==> config.mk <==
export PLATFORM = asap7
export DESIGN_NAME = spi_bus_arbiter
export DESIGN_NICKNAME = d
export VERILOG_FILES = /design/src/rtl/spi_arb_pkg.sv /design/src/rtl/spi_rr_pick.sv /design/src/rtl/spi_bus_arbiter.sv
export SDC_FILE = /design/constraint.sdc
export NUM_CORES = 1
export LEC_CHECK = 0
export BUFFER_PORTS_ARGS = -buffer_cell BUFx2_ASAP7_75t_R
export CAP_MARGIN = 10
export CORE_ASPECT_RATIO = 2
export CORE_UTILIZATION = 45
export CORNER = BC
export DETAILED_ROUTE_END_ITERATION = 12
export GPL_TIMING_DRIVEN = 0
export PLACE_DENSITY = 0.74
export SETUP_SLACK_MARGIN = 20.0
export SYNTH_ARGS = -nofsm -noshare
export SYNTH_HDL_FRONTEND = slang
export SYNTH_SLANG_ARGS = --single-unit
==> constraint.sdc <==
# times in ps, capacitances in fF
create_clock -name clk -period 300 [get_ports clk]
set_input_delay 15 -clock clk [delete_from_list [all_inputs] [get_ports clk]]
set_output_delay 15 -clock clk [all_outputs]
set_load 1 [all_outputs]
==> src/rtl/spi_arb_pkg.sv <==
// Shared types and helpers for the SPI bus arbiter: FSM state encoding and index/one-hot conversion.
package spi_arb_pkg;

  localparam int unsigned MAX_REQ = 8;

  typedef enum logic [2:0] {
    StIdle,
    StArb,
    StSetup,
    StLoad,
    StWait,
    StHold,
    StGap
  } arb_state_e;

  function automatic logic [MAX_REQ-1:0] idx_to_onehot(input logic [2:0] idx);
    logic [MAX_REQ-1:0] oh;
    oh      = '0;
    oh[idx] = 1'b1;
    return oh;
  endfunction

endpackage

==> src/rtl/spi_rr_pick.sv <==
// Combinational round-robin picker: first set req bit searching upward from ptr+1, wrapping.
module spi_rr_pick #(
  parameter int unsigned N_REQ = 4,
  parameter int unsigned IDX_W = 2
) (
  input  logic [N_REQ-1:0] req,
  input  logic [IDX_W-1:0] ptr,
  output logic [IDX_W-1:0] idx,
  output logic             any
);

  logic [IDX_W-1:0] cand;

  // Scan from farthest to nearest so the nearest requester after ptr is written last.
  always_comb begin
    idx  = '0;
    any  = 1'b0;
    cand = '0;
    for (int k = int'(N_REQ); k >= 1; k--) begin
      cand = IDX_W'((int'(ptr) + k) % N_REQ);
      if (req[cand]) begin
        idx = cand;
        any = 1'b1;
      end
    end
  end

endmodule

==> src/rtl/spi_bus_arbiter.sv <==
// Shares one byte-level SPI master engine between N_REQ requesters with round-robin
// arbitration per transaction, owning the per-requester chip selects.
module spi_bus_arbiter
  import spi_arb_pkg::*;
#(
  parameter int unsigned N_REQ    = 4,
  parameter int unsigned LEN_W    = 4,
  parameter int unsigned CS_SETUP = 2,
  parameter int unsigned CS_GAP   = 2
) (
  input  logic               clk,
  input  logic               rst,
  input  logic [N_REQ-1:0]   req,
  input  logic [N_REQ*LEN_W-1:0] req_len,
  input  logic [N_REQ*8-1:0] tx_data,
  output logic [N_REQ-1:0]   grant,
  output logic [N_REQ-1:0]   tx_pop,
  output logic [7:0]         rx_data,
  output logic [N_REQ-1:0]   rx_valid,
  output logic [N_REQ-1:0]   done,
  output logic [N_REQ-1:0]   cs_n,
  output logic               eng_start,
  output logic [7:0]         eng_data,
  input  logic               eng_done,
  input  logic [7:0]         eng_rx
);

  localparam int unsigned IDX_W   = $clog2(N_REQ);
  localparam int unsigned MAX_CNT = (CS_SETUP > CS_GAP) ? CS_SETUP : CS_GAP;
  localparam int unsigned CNT_W   = $clog2(MAX_CNT + 1);

  arb_state_e       state_q;
  logic [IDX_W-1:0] win_q;
  logic [IDX_W-1:0] ptr_q;
  logic [LEN_W-1:0] rem_q;
  logic [CNT_W-1:0] cnt_q;

  logic [IDX_W-1:0] pick_idx;
  logic             pick_any;
  logic [N_REQ-1:0] pick_oh;
  logic [N_REQ-1:0] win_oh;
  logic [7:0]       tx_arr  [N_REQ];
  logic [LEN_W-1:0] len_arr [N_REQ];

  spi_rr_pick #(
    .N_REQ(N_REQ),
    .IDX_W(IDX_W)
  ) u_pick (
    .req(req),
    .ptr(ptr_q),
    .idx(pick_idx),
    .any(pick_any)
  );

  always_comb begin
    for (int i = 0; i < int'(N_REQ); i++) begin
      tx_arr[i]  = tx_data[i*8 +: 8];
      len_arr[i] = req_len[i*LEN_W +: LEN_W];
    end
  end

  assign pick_oh = N_REQ'(idx_to_onehot(3'(pick_idx)));
  assign win_oh  = N_REQ'(idx_to_onehot(3'(win_q)));

  always_ff @(posedge clk or posedge rst) begin
    if (rst) begin
      state_q   <= StIdle;
      win_q     <= '0;
      ptr_q     <= IDX_W'(N_REQ - 1);
      rem_q     <= '0;
      cnt_q     <= '0;
      grant     <= '0;
      tx_pop    <= '0;
      rx_data   <= '0;
      rx_valid  <= '0;
      done      <= '0;
      cs_n      <= '1;
      eng_start <= 1'b0;
      eng_data  <= '0;
    end else begin
      tx_pop    <= '0;
      rx_valid  <= '0;
      done      <= '0;
      eng_start <= 1'b0;
      case (state_q)
        StIdle: begin
          if (|req) state_q <= StArb;
        end
        StArb: begin
          if (!pick_any) begin
            state_q <= StIdle;
          end else begin
            win_q <= pick_idx;
            ptr_q <= pick_idx;
            rem_q <= len_arr[pick_idx];
            grant <= pick_oh;
            cnt_q <= '0;
            // Zero-length requests complete without touching the chip select.
            if (len_arr[pick_idx] == '0) begin
              done    <= pick_oh;
              state_q <= StGap;
            end else begin
              cs_n    <= ~pick_oh;
              state_q <= StSetup;
            end
          end
        end
        StSetup: begin
          if (cnt_q == CNT_W'(CS_SETUP - 1)) begin
            eng_start <= 1'b1;
            eng_data  <= tx_arr[win_q];
            tx_pop    <= win_oh;
            state_q   <= StLoad;
          end else begin
            cnt_q <= cnt_q + 1'b1;
          end
        end
        StLoad: begin
          state_q <= StWait;
        end
        StWait: begin
          if (eng_done) begin
            rx_data  <= eng_rx;
            rx_valid <= win_oh;
            rem_q    <= rem_q - LEN_W'(1);
            if (rem_q == LEN_W'(1)) begin
              state_q <= StHold;
            end else begin
              eng_start <= 1'b1;
              eng_data  <= tx_arr[win_q];
              tx_pop    <= win_oh;
              state_q   <= StLoad;
            end
          end
        end
        StHold: begin
          cs_n    <= '1;
          done    <= win_oh;
          grant   <= '0;
          cnt_q   <= '0;
          state_q <= StGap;
        end
        StGap: begin
          grant <= '0;
          if (cnt_q == CNT_W'(CS_GAP - 1)) begin
            state_q <= StIdle;
          end else begin
            cnt_q <= cnt_q + 1'b1;
          end
        end
        default: state_q <= StIdle;
      endcase
    end
  end

endmodule

==> impl_metrics.csv, run 1 <==
group,metric,value,unit
sta,report.final.slew_viol_count,0,
clocking,htreeDepth,2,
setup_path,critPathKind,"reg -> reg",
placed_design,portBuffers,99,
job,max_cap_violations,0,
placed_design,dpl.hpwl,784.1,um
outcome,outcome,"finished, final reports clean",
floorplan,rows,50,
sta,fmax,3512,MHz
detailed_routing,drtPass1Iterations,3,
setup_path,critPathLaunchType,"register",
setup_path,arrival,316,ps
global_route,gr-total-overflow,0,
clocking,worstSkewPairLatency,44,ps
detailed_routing,via_count,3559,
synth,synth-seq-cells,50,
floorplan,core,92.58,um^2
synth,async_flop_share,100.0,%
finish,drive_gt1_share,39.26,%
synth,yosys_warnings,1,
detailed_routing,route.m3.wl,538,um
floorplan,start_util,46.19,%
global_route,grt_pass1_wl,1570,um
pwr,ir_drop,5192,uV
placed_design,place_congestion,0.5485,
floorplan,num_io_pins,100,
sta,fin_crit,284.7,ps
detailed_routing,viasPerCell,5.768,
sta,finalClockSkew,2.753,ps
sta,fin_tns_setup,0,ps
synth,ys_top_cells_by_area,"DFFASRHQNx1 44%, INVx1 8.0%, AND3x1 7.0%",
finish,utilization,62.98,%
clocking,cts_tree,"done",
clocking,numCtsBuffers,5,
setup_path,crit_slowest_cell,"DFFASRHQNx1",
detailed_routing,ant_nets,0,
setup_path,crit_required,331,ps
sta,hold_viol,0,
pwr,powerDensity,24510,nW/um^2
setup_path,cpPeakStageDelay,59,ps
global_route,grt.total_usage,8.717,%
synth,avgSynthCellArea,0.1280,um^2
synth,synthFlopType,"DFFASRHQNx1",
sta,max_slew_margin,66.20,%
detailed_routing,wl_per_cell,1.593,um
synth,ys_types,29,
global_route,grt_pass1_vias,3518,
pwr,leakagePower,0.02846,uW
setup_path,critPathCaptureType,"register",
sta,fin_crit_sh,94.91,%
clocking,path_clk_slew,21,ps
global_route,grt_max_degree,22,
finish,diodes,0,
detailed_routing,dr_wl_m4,90,um
floorplan,fp.dieH,15.79,um
detailed_routing,drc_errors,0,
finish,fillers,549,
min_path,min_path_type,"in -> async",
floorplan,die_area,140.4,um^2
finish,nets,580,
sta,setup_viol,0,
detailed_routing,wl_m2,297,um
synth,synth_area,42.76,um^2
detailed_routing,drtIter0Drc,70,
synth,synthCells,334,
setup_path,crit_chain,"AND2x2 > AO21x1 > AO221x1 > BUFx6f > AND3x1 > OR4x1 > OR4x1 > BUFx6f > OA33x2 > INVx2",
finish,synthToLayoutAreaGrowth,36.35,%
clocking,clock-sinks,50,
sta,rsz0062_at_grt,"yes",
floorplan,die_x,8.893,um
clocking,clock_path_buffers,2,
synth,synth_area_leader_cell,"DFFASRHQNx1",
clocking,cts_root_buf,"BUFx4",
setup_path,path_max_fanout,8,
synth,yosysTopAreaCellShare,44.32,%
sta,worstMarginPinSlew,108.2,ps
detailed_routing,top_layer,"M5",
detailed_routing,wirelength,983,um
synth,yosysSeqAreaShare,44.32,%
kinds of logic after synthesis:
group / after synthesis / share of synthesized area [%]
buf+inv: 98 / 11.76
compound gates: 95 / 24.92
simple gates: 90 / 18.89
flops: 50 / 44.32
other cells: 1 / 0.1023
cells in the final DEF, fill, tap and decap left out, types with 2 or more instances in the layout:
| cell type | instances |
|---|---|
| OR3x1 | 6 |
| OA211x2 | 19 |
| DFFASRHQNx1 | 50 |
| BUFx2 | 133 |
| AO32x1 | 3 |
| AOI21x1 | 7 |
| AND2x2 | 6 |
| BUFx3 | 9 |
| AND4x1 | 6 |
| OA21x2 | 19 |
| OAI21x1 | 12 |
| AO221x1 | 2 |
| NAND2x1 | 27 |
| INVx1 | 77 |
| TIEHIx1 | 50 |
| AND3x1 | 34 |
| AO22x1 | 2 |
| AOI22x1 | 2 |
| AO21x1 | 20 |
| OR4x1 | 6 |
| OAI22x1 | 4 |
| NOR2x1 | 3 |
| BUFx4 | 5 |
| BUFx6f | 3 |
cell type report:
cell class	instances	area [um^2]	area share, %
flip-flops and latches	50	18.95	32.51
multi-input cells	185	18.75	32.16
tie cells	50	2.187	3.751
clock inverters	2	0.1750	0.3001
inverters	78	3.426	5.876
clock buffers	5	0.5103	0.8752
repair buffers	127	9.696	16.63
plain buffers	20	1.691	2.901
well taps	100	2.916	5.001
Yosys cell counts, drive strengths merged (2+ instances only):
| cell type | instances |
|---|---|
| DFFASRHQN | 50 |
| AO221 | 2 |
| NAND2 | 27 |
| OAI21 | 12 |
| NOR2 | 3 |
| INV | 78 |
| OA21 | 19 |
| AND3 | 34 |
| AO22 | 2 |
| AND4 | 6 |
| AOI21 | 7 |
| OR3 | 6 |
| AND2 | 6 |
| AO21 | 21 |
| OAI22 | 4 |
| OR4 | 6 |
| BUF | 20 |
| AOI22 | 2 |
| AO32 | 3 |
| OA211 | 19 |
power by group:
group	total, uW	switching, uW	internal, uW	leakage, uW
sequential	430	61.5	369	0.00568
clock	126	81.0	45.0	0.000511
combinational	873	442	431	0.0223
total	1430	584	845	0.0285
final timing paths:
path / startpoint / end / slack (ps) / cells after the start
worst min register to register: cs_n[1]$_DFFE_PP1P_ / cs_n[1]$_DFFE_PP1P_ / 39 / 1
worst max register to register: ptr_q[1]$_DFFE_PP1P_ / done[3]$_DFF_PP0_ / 15 / 10
worst min-delay path: rst / rx_valid[3]$_DFF_PP0_ / 6 / 3
worst max-delay path: ptr_q[1]$_DFFE_PP1P_ / done[3]$_DFF_PP0_ / 15 / 10
max in group asynchronous: rst / cs_n[1]$_DFFE_PP1P_ / 199 / 5
min in group clk: eng_rx[2] / rx_data[2]$_DFFE_PP0P_ / 7 / 4
critical path: cells and delay by family, from the launching register on:
kind / cells / cell delay (ps)
AO/OA/AOI/OAI: 3 / 74
AND/OR/NAND/NOR: 4 / 96
flip-flops: 1 / 59
buffers and inverters: 3 / 39
per-stage QoR:
stage	worst slack [ps]	hold slack, ps	std cells	area, um^2	power (uW)
after floorplan	31.02	19.88	383	44.91	1093
final	15.27	6.103	617	58.31	1429
after CTS	19.06	5.697	616	58.22	1427
after detailed placement	14.71	31.75	584	55.51	1267
after global routing	10.50	5.773	617	58.31	1480
after global placement	15.53	31.41	582	55.04	1258
registers in the layout (all words and copies together), names as in the netlist:
| signal | cells |
|---|---|
| eng_start | 1 |
| ptr_q | 2 |
| grant | 4 |
| eng_data | 8 |
| state_q | 3 |
| win_q | 2 |
| rx_valid | 4 |
| done | 4 |
| rx_data | 8 |
| rem_q | 4 |
| tx_pop | 4 |
| cs_n | 4 |
| cnt_q | 2 |
per-layer routing:
layer / track usage, % / vias up
M3: 20.41 / 204
M2: 15.34 / 1877
M4: 2.585 / 53
M5: 3.740 / 0
M6: 0 / 0
M1: - / 1425
M7: 0 / -
timing repair:
item | 4_1_cts | 5_1_grt
endpoints found under the hold margin | 25 | 0
pin swaps | 10 | 4
endpoints found under the setup margin | 6 | 5
hold buffers | 18 | 0
gates resized for setup | 4 | 0
setup buffers | 7 | 1
No activity file was read; power rests on OpenSTA's default activity.
==> run 2, diff against run 1 <==
Settings changed: CORE_MARGIN set to 2.5.
==> run 2 against run 1 <==
  * Final area grew 2.1%
  * Clock power rose by 14%
  * Total power up 3.7%
  * Critical path depth unchanged
  * Clock skew up 0.70 ps
  * Worst setup slack improved by 5.3 ps
  * Final cell count rose by 1.6%
  * Maximum frequency is 1.9% higher
  * Flip-flop and latch count unchanged
  * Critical path type unchanged
  * Highest routed layer unchanged
==> impl_metrics.csv, run 2 (synthesis results as in run 1) <==
group,metric,value,unit
sta,fin_tns_setup,0,ps
setup_path,crit_chain,"AND2x2 > AO21x1 > AO221x1 > BUFx6f > AND3x1 > OR4x1 > OR4x1 > BUFx6f > OA33x2 > INVx1",
pwr,leakagePower,0.02927,uW
floorplan,core,91.85,um^2
finish,reg_top3,"eng_data x8, rx_data x8",
floorplan,start_util,46.56,%
setup_path,critical_path_buf_inv_count,3,
placed_design,portBuffers,99,
detailed_routing,drtIter0Drc,82,
setup_path,worstReg2RegStart,"ptr_q[1]$_DFFE_PP1P_",
floorplan,rows,50,
setup_path,crit_slowest_cell,"DFFASRHQNx1",
global_route,grt_max_degree,22,
sta,fin_crit_sh,93.13,%
clocking,htreeDepth,2,
global_route,grt.total_usage,6.130,%
pwr,powerDensity,24890,nW/um^2
finish,final_common_cell,"BUFx2",
global_route,gr-total-overflow,0,
detailed_routing,ant_nets,0,
setup_path,critPathKind,"reg -> reg",
sta,finalClockSkew,3.456,ps
detailed_routing,wirelength,1150,um
detailed_routing,dr_wl_m4,119,um
setup_path,arrival,312,ps
setup_path,endpoint,"done[3]$_DFF_PP0_",
finish,drive_gt1_share,40.23,%
detailed_routing,route.m3.wl,590,um
clocking,clock_path_buffers,2,
placed_design,place_congestion,0.5548,
placed_design,dpl.hpwl,928.4,um
global_route,grt_pass1_vias,3474,
floorplan,die_area,223.4,um^2
clocking,clock-sinks,50,
detailed_routing,via_count,3661,
setup_path,rrSetupSlack,21,ps
setup_path,cp_top_family,"simple AND/OR/NAND/NOR gates",
detailed_routing,drtPass1Iterations,4,
min_path,min_path_type,"in -> reg",
sta,worstMarginPinSlew,93.59,ps
sta,fin_crit,279.4,ps
clocking,path_clk_slew,22,ps
sta,max_slew_margin,70.75,%
setup_path,r2r-end,"done[3]$_DFF_PP0_",
floorplan,die_x,11.89,um
sta,setup_viol,0,
floorplan,fp.dieH,18.79,um
outcome,outcome,"finished, final reports clean",
detailed_routing,viasPerCell,5.839,
detailed_routing,wl_per_cell,1.834,um
clocking,worstSkewPairLatency,44,ps
global_route,grt_pass1_wl,1744,um
sta,report.final.slew_viol_count,0,
setup_path,crit_cells,10,
setup_path,worstRegToRegCells,10,
setup_path,critPathLaunch,"ptr_q[1]$_DFFE_PP1P_",
finish,nets,589,
setup_path,path_max_fanout,8,
finish,synthToLayoutAreaGrowth,39.21,%
finish,diodes,0,
setup_path,critPathCaptureType,"register",
pwr,ir_drop,5286,uV
setup_path,cpPeakStageDelay,57,ps
sta,fmax,3579,MHz
clocking,cts_root_buf,"BUFx4",
clocking,cts_tree,"done",
setup_path,critPathLaunchType,"register",
finish,layout.cells.most_common_list,"133 x BUFx2, 78 x INVx1, 50 x DFFASRHQNx1, 50 x TIEHIx1, 34 x AND3x1",
sta,rsz0062_at_grt,"yes",
setup_path,crit_required,332,ps
job,max_cap_violations,0,
detailed_routing,drc_errors,0,
floorplan,num_io_pins,100,
detailed_routing,wl_m2,354,um
finish,utilization,64.81,%
sta,hold_viol,0,
clocking,numCtsBuffers,5,
[run 2: changes by cell type in the layout (fill, tap and decap cells not counted)]
cell          change
BUFx10            -1
BUFx12f           +1
BUFx3             +9
BUFx8             +1
CKINVDCx5p33      +1
INVx1             +1
INVx2             -1
INVx5             -1
[run 2: worst min path at each step]
stage / from / end / slack, ps / cells after the start
2_1_floorplan: eng_rx[0] / rx_data[0]$_DFFE_PP0P_ / 20 / 1
3_3_place_gp: eng_rx[3] / rx_data[3]$_DFFE_PP0P_ / 31 / 2
3_5_place_dp: eng_rx[0] / rx_data[0]$_DFFE_PP0P_ / 32 / 2
4_1_cts: eng_rx[4] / rx_data[4]$_DFFE_PP0P_ / 5 / 4
5_1_grt: eng_rx[1] / rx_data[1]$_DFFE_PP0P_ / 5 / 4
6_report: eng_rx[1] / rx_data[1]$_DFFE_PP0P_ / 7 / 4
[run 2: layout make-up]
type	instances	area, um^2
clock buffers	6	0.6853
repair buffers	136	10.53
plain buffers	20	1.706
tie cells	50	2.187
multi-input cells	185	18.75
inverters	78	3.412
fillers	534	32.32
clock inverters	2	0.3937
well taps	100	2.916
flip-flops and latches	50	18.95
[run 2: metal layers]
metal	track usage, %	share of wire [%]	up-vias
M1	-	-	1444
M2	10.78	31	1956
M3	13.39	51	206
M4	2.596	10	55
M5	3.009	7.4	0
M6	0	0	0
M7	0	0	-
[run 2: what timing repair did]
item | in CTS | in global routing
hold buffers | 19 | 0
gates cloned | 0 | 1
pin swaps | 2 | 8
endpoints found under the setup margin | 4 | 9
setup buffers | 3 | 12
gates resized for setup | 3 | 2
endpoints found under the hold margin | 18 | 0
[run 2: stage by stage]
stage / setup slack, ps / area (um^2) / total power, uW / std cells / hold WS [ps]
after global placement: 16.53 / 55.04 / 1263 / 582 / 31.46
after detailed placement: 17.79 / 55.56 / 1272 / 584 / 31.73
final: 20.62 / 59.53 / 1482 / 627 / 6.581
after global routing: 17.60 / 59.53 / 1538 / 627 / 4.663
after floorplan: 31.02 / 44.91 / 1093 / 383 / 19.88
after CTS: 20.17 / 58.38 / 1438 / 614 / 5.036
[run 2: power breakdown]
group / switching (uW) / internal [uW] / total, uW
combinational: 454 / 455 / 909
sequential: 60.1 / 369 / 429
clock: 84.1 / 60.3 / 144
total: 598 / 884 / 1480
[run 2: worst min-delay path: cells and delay by family]
kind	cells	cell delay [ps]
AO/OA/AOI/OAI	1	16
buffers and inverters	3	34
==> run 3, diff against run 2 <==
Settings changed: CELL_PAD_IN_SITES_DETAIL_PLACEMENT set to 1, CELL_PAD_IN_SITES_GLOBAL_PLACEMENT set to 2, CORE_UTILIZATION 45 to 33, CTS_CLUSTER_SIZE set to 8, PLACE_DENSITY 0.74 to 0.84.
==> run 3 against run 2 <==
  * Critical path depth did not move
  * Largest cell class unchanged
  * Final cell count rose by 0.96%
  * First-iteration DRC count fell by 17%
  * Clock power fell by 5%
  * Total power fell by 2.3%
  * Critical endpoint is now state_q[2]$_DFFE_PP0P_
  * Worst setup slack got worse by 2.8 ps
==> impl_metrics.csv, run 3 (synthesis results as in run 1) <==
group,metric,value,unit
clocking,numCtsBuffers,5,
pwr,p_int,846.4,uW
floorplan,rows,58,
global_route,grt_max_degree,19,
detailed_routing,viasPerCell,5.675,
pwr,seqPwrFrac,29.8,%
finish,multi_input_area,18.75,um^2
sta,fin_tns_setup,0,ps
setup_path,rrSetupSlack,18,ps
sta,hold_viol,0,
sta,fmax,3544,MHz
sta,report.final.slew_viol_count,0,
setup_path,critPathKind,"reg -> reg",
finish,synthToLayoutAreaGrowth,37.54,%
floorplan,die_x,13.05,um
setup_path,crit_chain,"AND2x2 > AO21x1 > AO221x1 > BUFx6f > AND3x1 > OR4x1 > OR4x1 > BUFx6f > OA211x2 > AOI211x1",
finish,reg_top3,"eng_data x8, rx_data x8",
finish,fillers,929,
floorplan,start_util,34.17,%
clocking,cts_tree,"done",
global_route,gr-total-overflow,0,
finish,drive_gt1_share,39.07,%
setup_path,worstReg2RegStart,"ptr_q[1]$_DFFE_PP1P_",
clocking,cts_root_buf,"BUFx4",
pwr,switching_power,600.8,uW
pwr,p_comb_share,60.8,%
detailed_routing,wirelength,1289,um
placed_design,portBuffers,99,
finish,final_common_cell,"BUFx2",
global_route,grt.total_usage,5.629,%
outcome,outcome,"finished, final reports clean",
sta,worstMarginPinSlew,116.9,ps
setup_path,path_max_fanout,8,
floorplan,core,125.2,um^2
setup_path,arrival,313,ps
pwr,clock_power_share,9.5,%
finish,seqCellArea,18.95,um^2
clocking,path_clk_slew,23,ps
floorplan,num_io_pins,100,
setup_path,crit_required,331,ps
global_route,grt_pass1_wl,1955,um
pwr,swShare,41.52,%
pwr,ir_drop,4125,uV
setup_path,worstRegToRegCells,10,
pwr,powerDensity,24610,nW/um^2
sta,fin_crit_sh,94.06,%
min_path,min_path_type,"in -> async",
finish,nets,579,
detailed_routing,drtPass1Iterations,4,
sta,rsz0062_at_grt,"yes",
finish,diodes,0,
setup_path,critPathLaunchType,"register",
detailed_routing,ant_nets,0,
detailed_routing,wl_per_cell,2.036,um
floorplan,fp.dieH,21.10,um
finish,final_cell_area,58.82,um^2
placed_design,place_congestion,0.5395,
sta,fin_crit,282.2,ps
finish,layout.cells.most_common_list,"132 x BUFx2, 78 x INVx1, 50 x DFFASRHQNx1, 50 x TIEHIx1, 34 x AND3x1",
clocking,worstSkewPairLatency,45,ps
clocking,clock_path_buffers,2,
finish,utilization,46.99,%
placed_design,dpl.hpwl,1086,um
job,max_cap_violations,0,
clocking,htreeDepth,2,
detailed_routing,via_count,3592,
setup_path,cpPeakStageDelay,58,ps
setup_path,critPathCaptureType,"register",
sta,setup_viol,0,
detailed_routing,drtIter0Drc,68,
setup_path,crit_slowest_cell,"DFFASRHQNx1",
pwr,leakagePower,0.02851,uW
sta,max_slew_margin,63.46,%
sta,finalClockSkew,3.380,ps
setup_path,r2r-end,"state_q[2]$_DFFE_PP0P_",
placed_design,place_area,56.00,um^2
clocking,clock-sinks,50,
global_route,grt_pass1_vias,3686,
floorplan,die_area,275.3,um^2
detailed_routing,drc_errors,0,
run 3: changes by cell type in the layout (fill, tap and decap cells not counted):
cell	change
BUFx12f	-1
INVx5	+2
BUFx12	+1
BUFx3	-9
BUFx8	-1
CKINVDCx5p33	-1
BUFx2	-1
run 3: repair_timing:
item	4_1_cts	5_1_grt
hold endpoints to repair	23	0
hold buffers	18	0
gates resized for setup	3	1
setup buffers	6	1
setup endpoints to repair	9	7
pin swaps	8	4
run 3: through the flow:
stage / worst slack (ps) / cells / power (uW) / hold slack (ps)
2_1_floorplan: 31.02 / 383 / 1093 / 19.88
3_3_place_gp: 12.63 / 598 / 1277 / 31.45
3_5_place_dp: 12.18 / 600 / 1289 / 31.58
4_1_cts: 19.68 / 632 / 1459 / 3.958
5_1_grt: 11.89 / 633 / 1509 / 3.032
6_report: 17.82 / 633 / 1447 / 3.591
run 3: power groups by stage:
stage	Clock (uW)	Combinational [uW]	Sequential [uW]
final	137	879	431
after CTS	141	885	432
after floorplan	0	664	430
after global placement	0	838	440
after global routing	147	925	437
after detailed placement	0	849	440
run 3: critical path, delay by kind of cell, from the launching register on:
kind | cells | cell delay [ps]
AOI/OAI and AO/OA | 4 | 79
buffers and inverters | 2 | 34
DFF | 1 | 58
and+or+nand+nor | 4 | 93
run 3: worst max path at each step:
stage	slack, ps	cells after the start	startpoint	endpoint
after detailed placement	12	10	ptr_q[1]$_DFFE_PP1P_	state_q[2]$_DFFE_PP0P_
final	18	10	ptr_q[1]$_DFFE_PP1P_	state_q[2]$_DFFE_PP0P_
after global placement	13	10	ptr_q[1]$_DFFE_PP1P_	done[3]$_DFF_PP0_
after global routing	12	10	ptr_q[1]$_DFFE_PP1P_	state_q[2]$_DFFE_PP0P_
after CTS	20	10	ptr_q[1]$_DFFE_PP1P_	state_q[2]$_DFFE_PP0P_
after floorplan	31	10	ptr_q[1]$_DFFE_PP1P_	done[3]$_DFF_PP0_
run 3: cell type report:
cell class              instances  share of cell area (%)
plain buffers                  20                   2.900
clock inverters                 3                  0.4710
flip-flops and latches         50                   32.23
clock buffers                   5                  0.8676
tie cells                      50                   3.718
multi-input cells             185                   31.88
inverters                      78                   5.801
well taps                     116                   5.751
repair buffers                126                   16.39
run 3: routing by layer:
| metal | track usage, % | vias to the layer above | routed length, um |
|---|---|---|---|
| M1 | - | 1424 | - |
| M2 | 9.293 | 1925 | 403 |
| M3 | 12.42 | 152 | 675 |
| M4 | 1.863 | 75 | 95 |
| M5 | 3.672 | 8 | 113 |
| M6 | 0 | 8 | 0 |
| M7 | 0 | - | 0 |
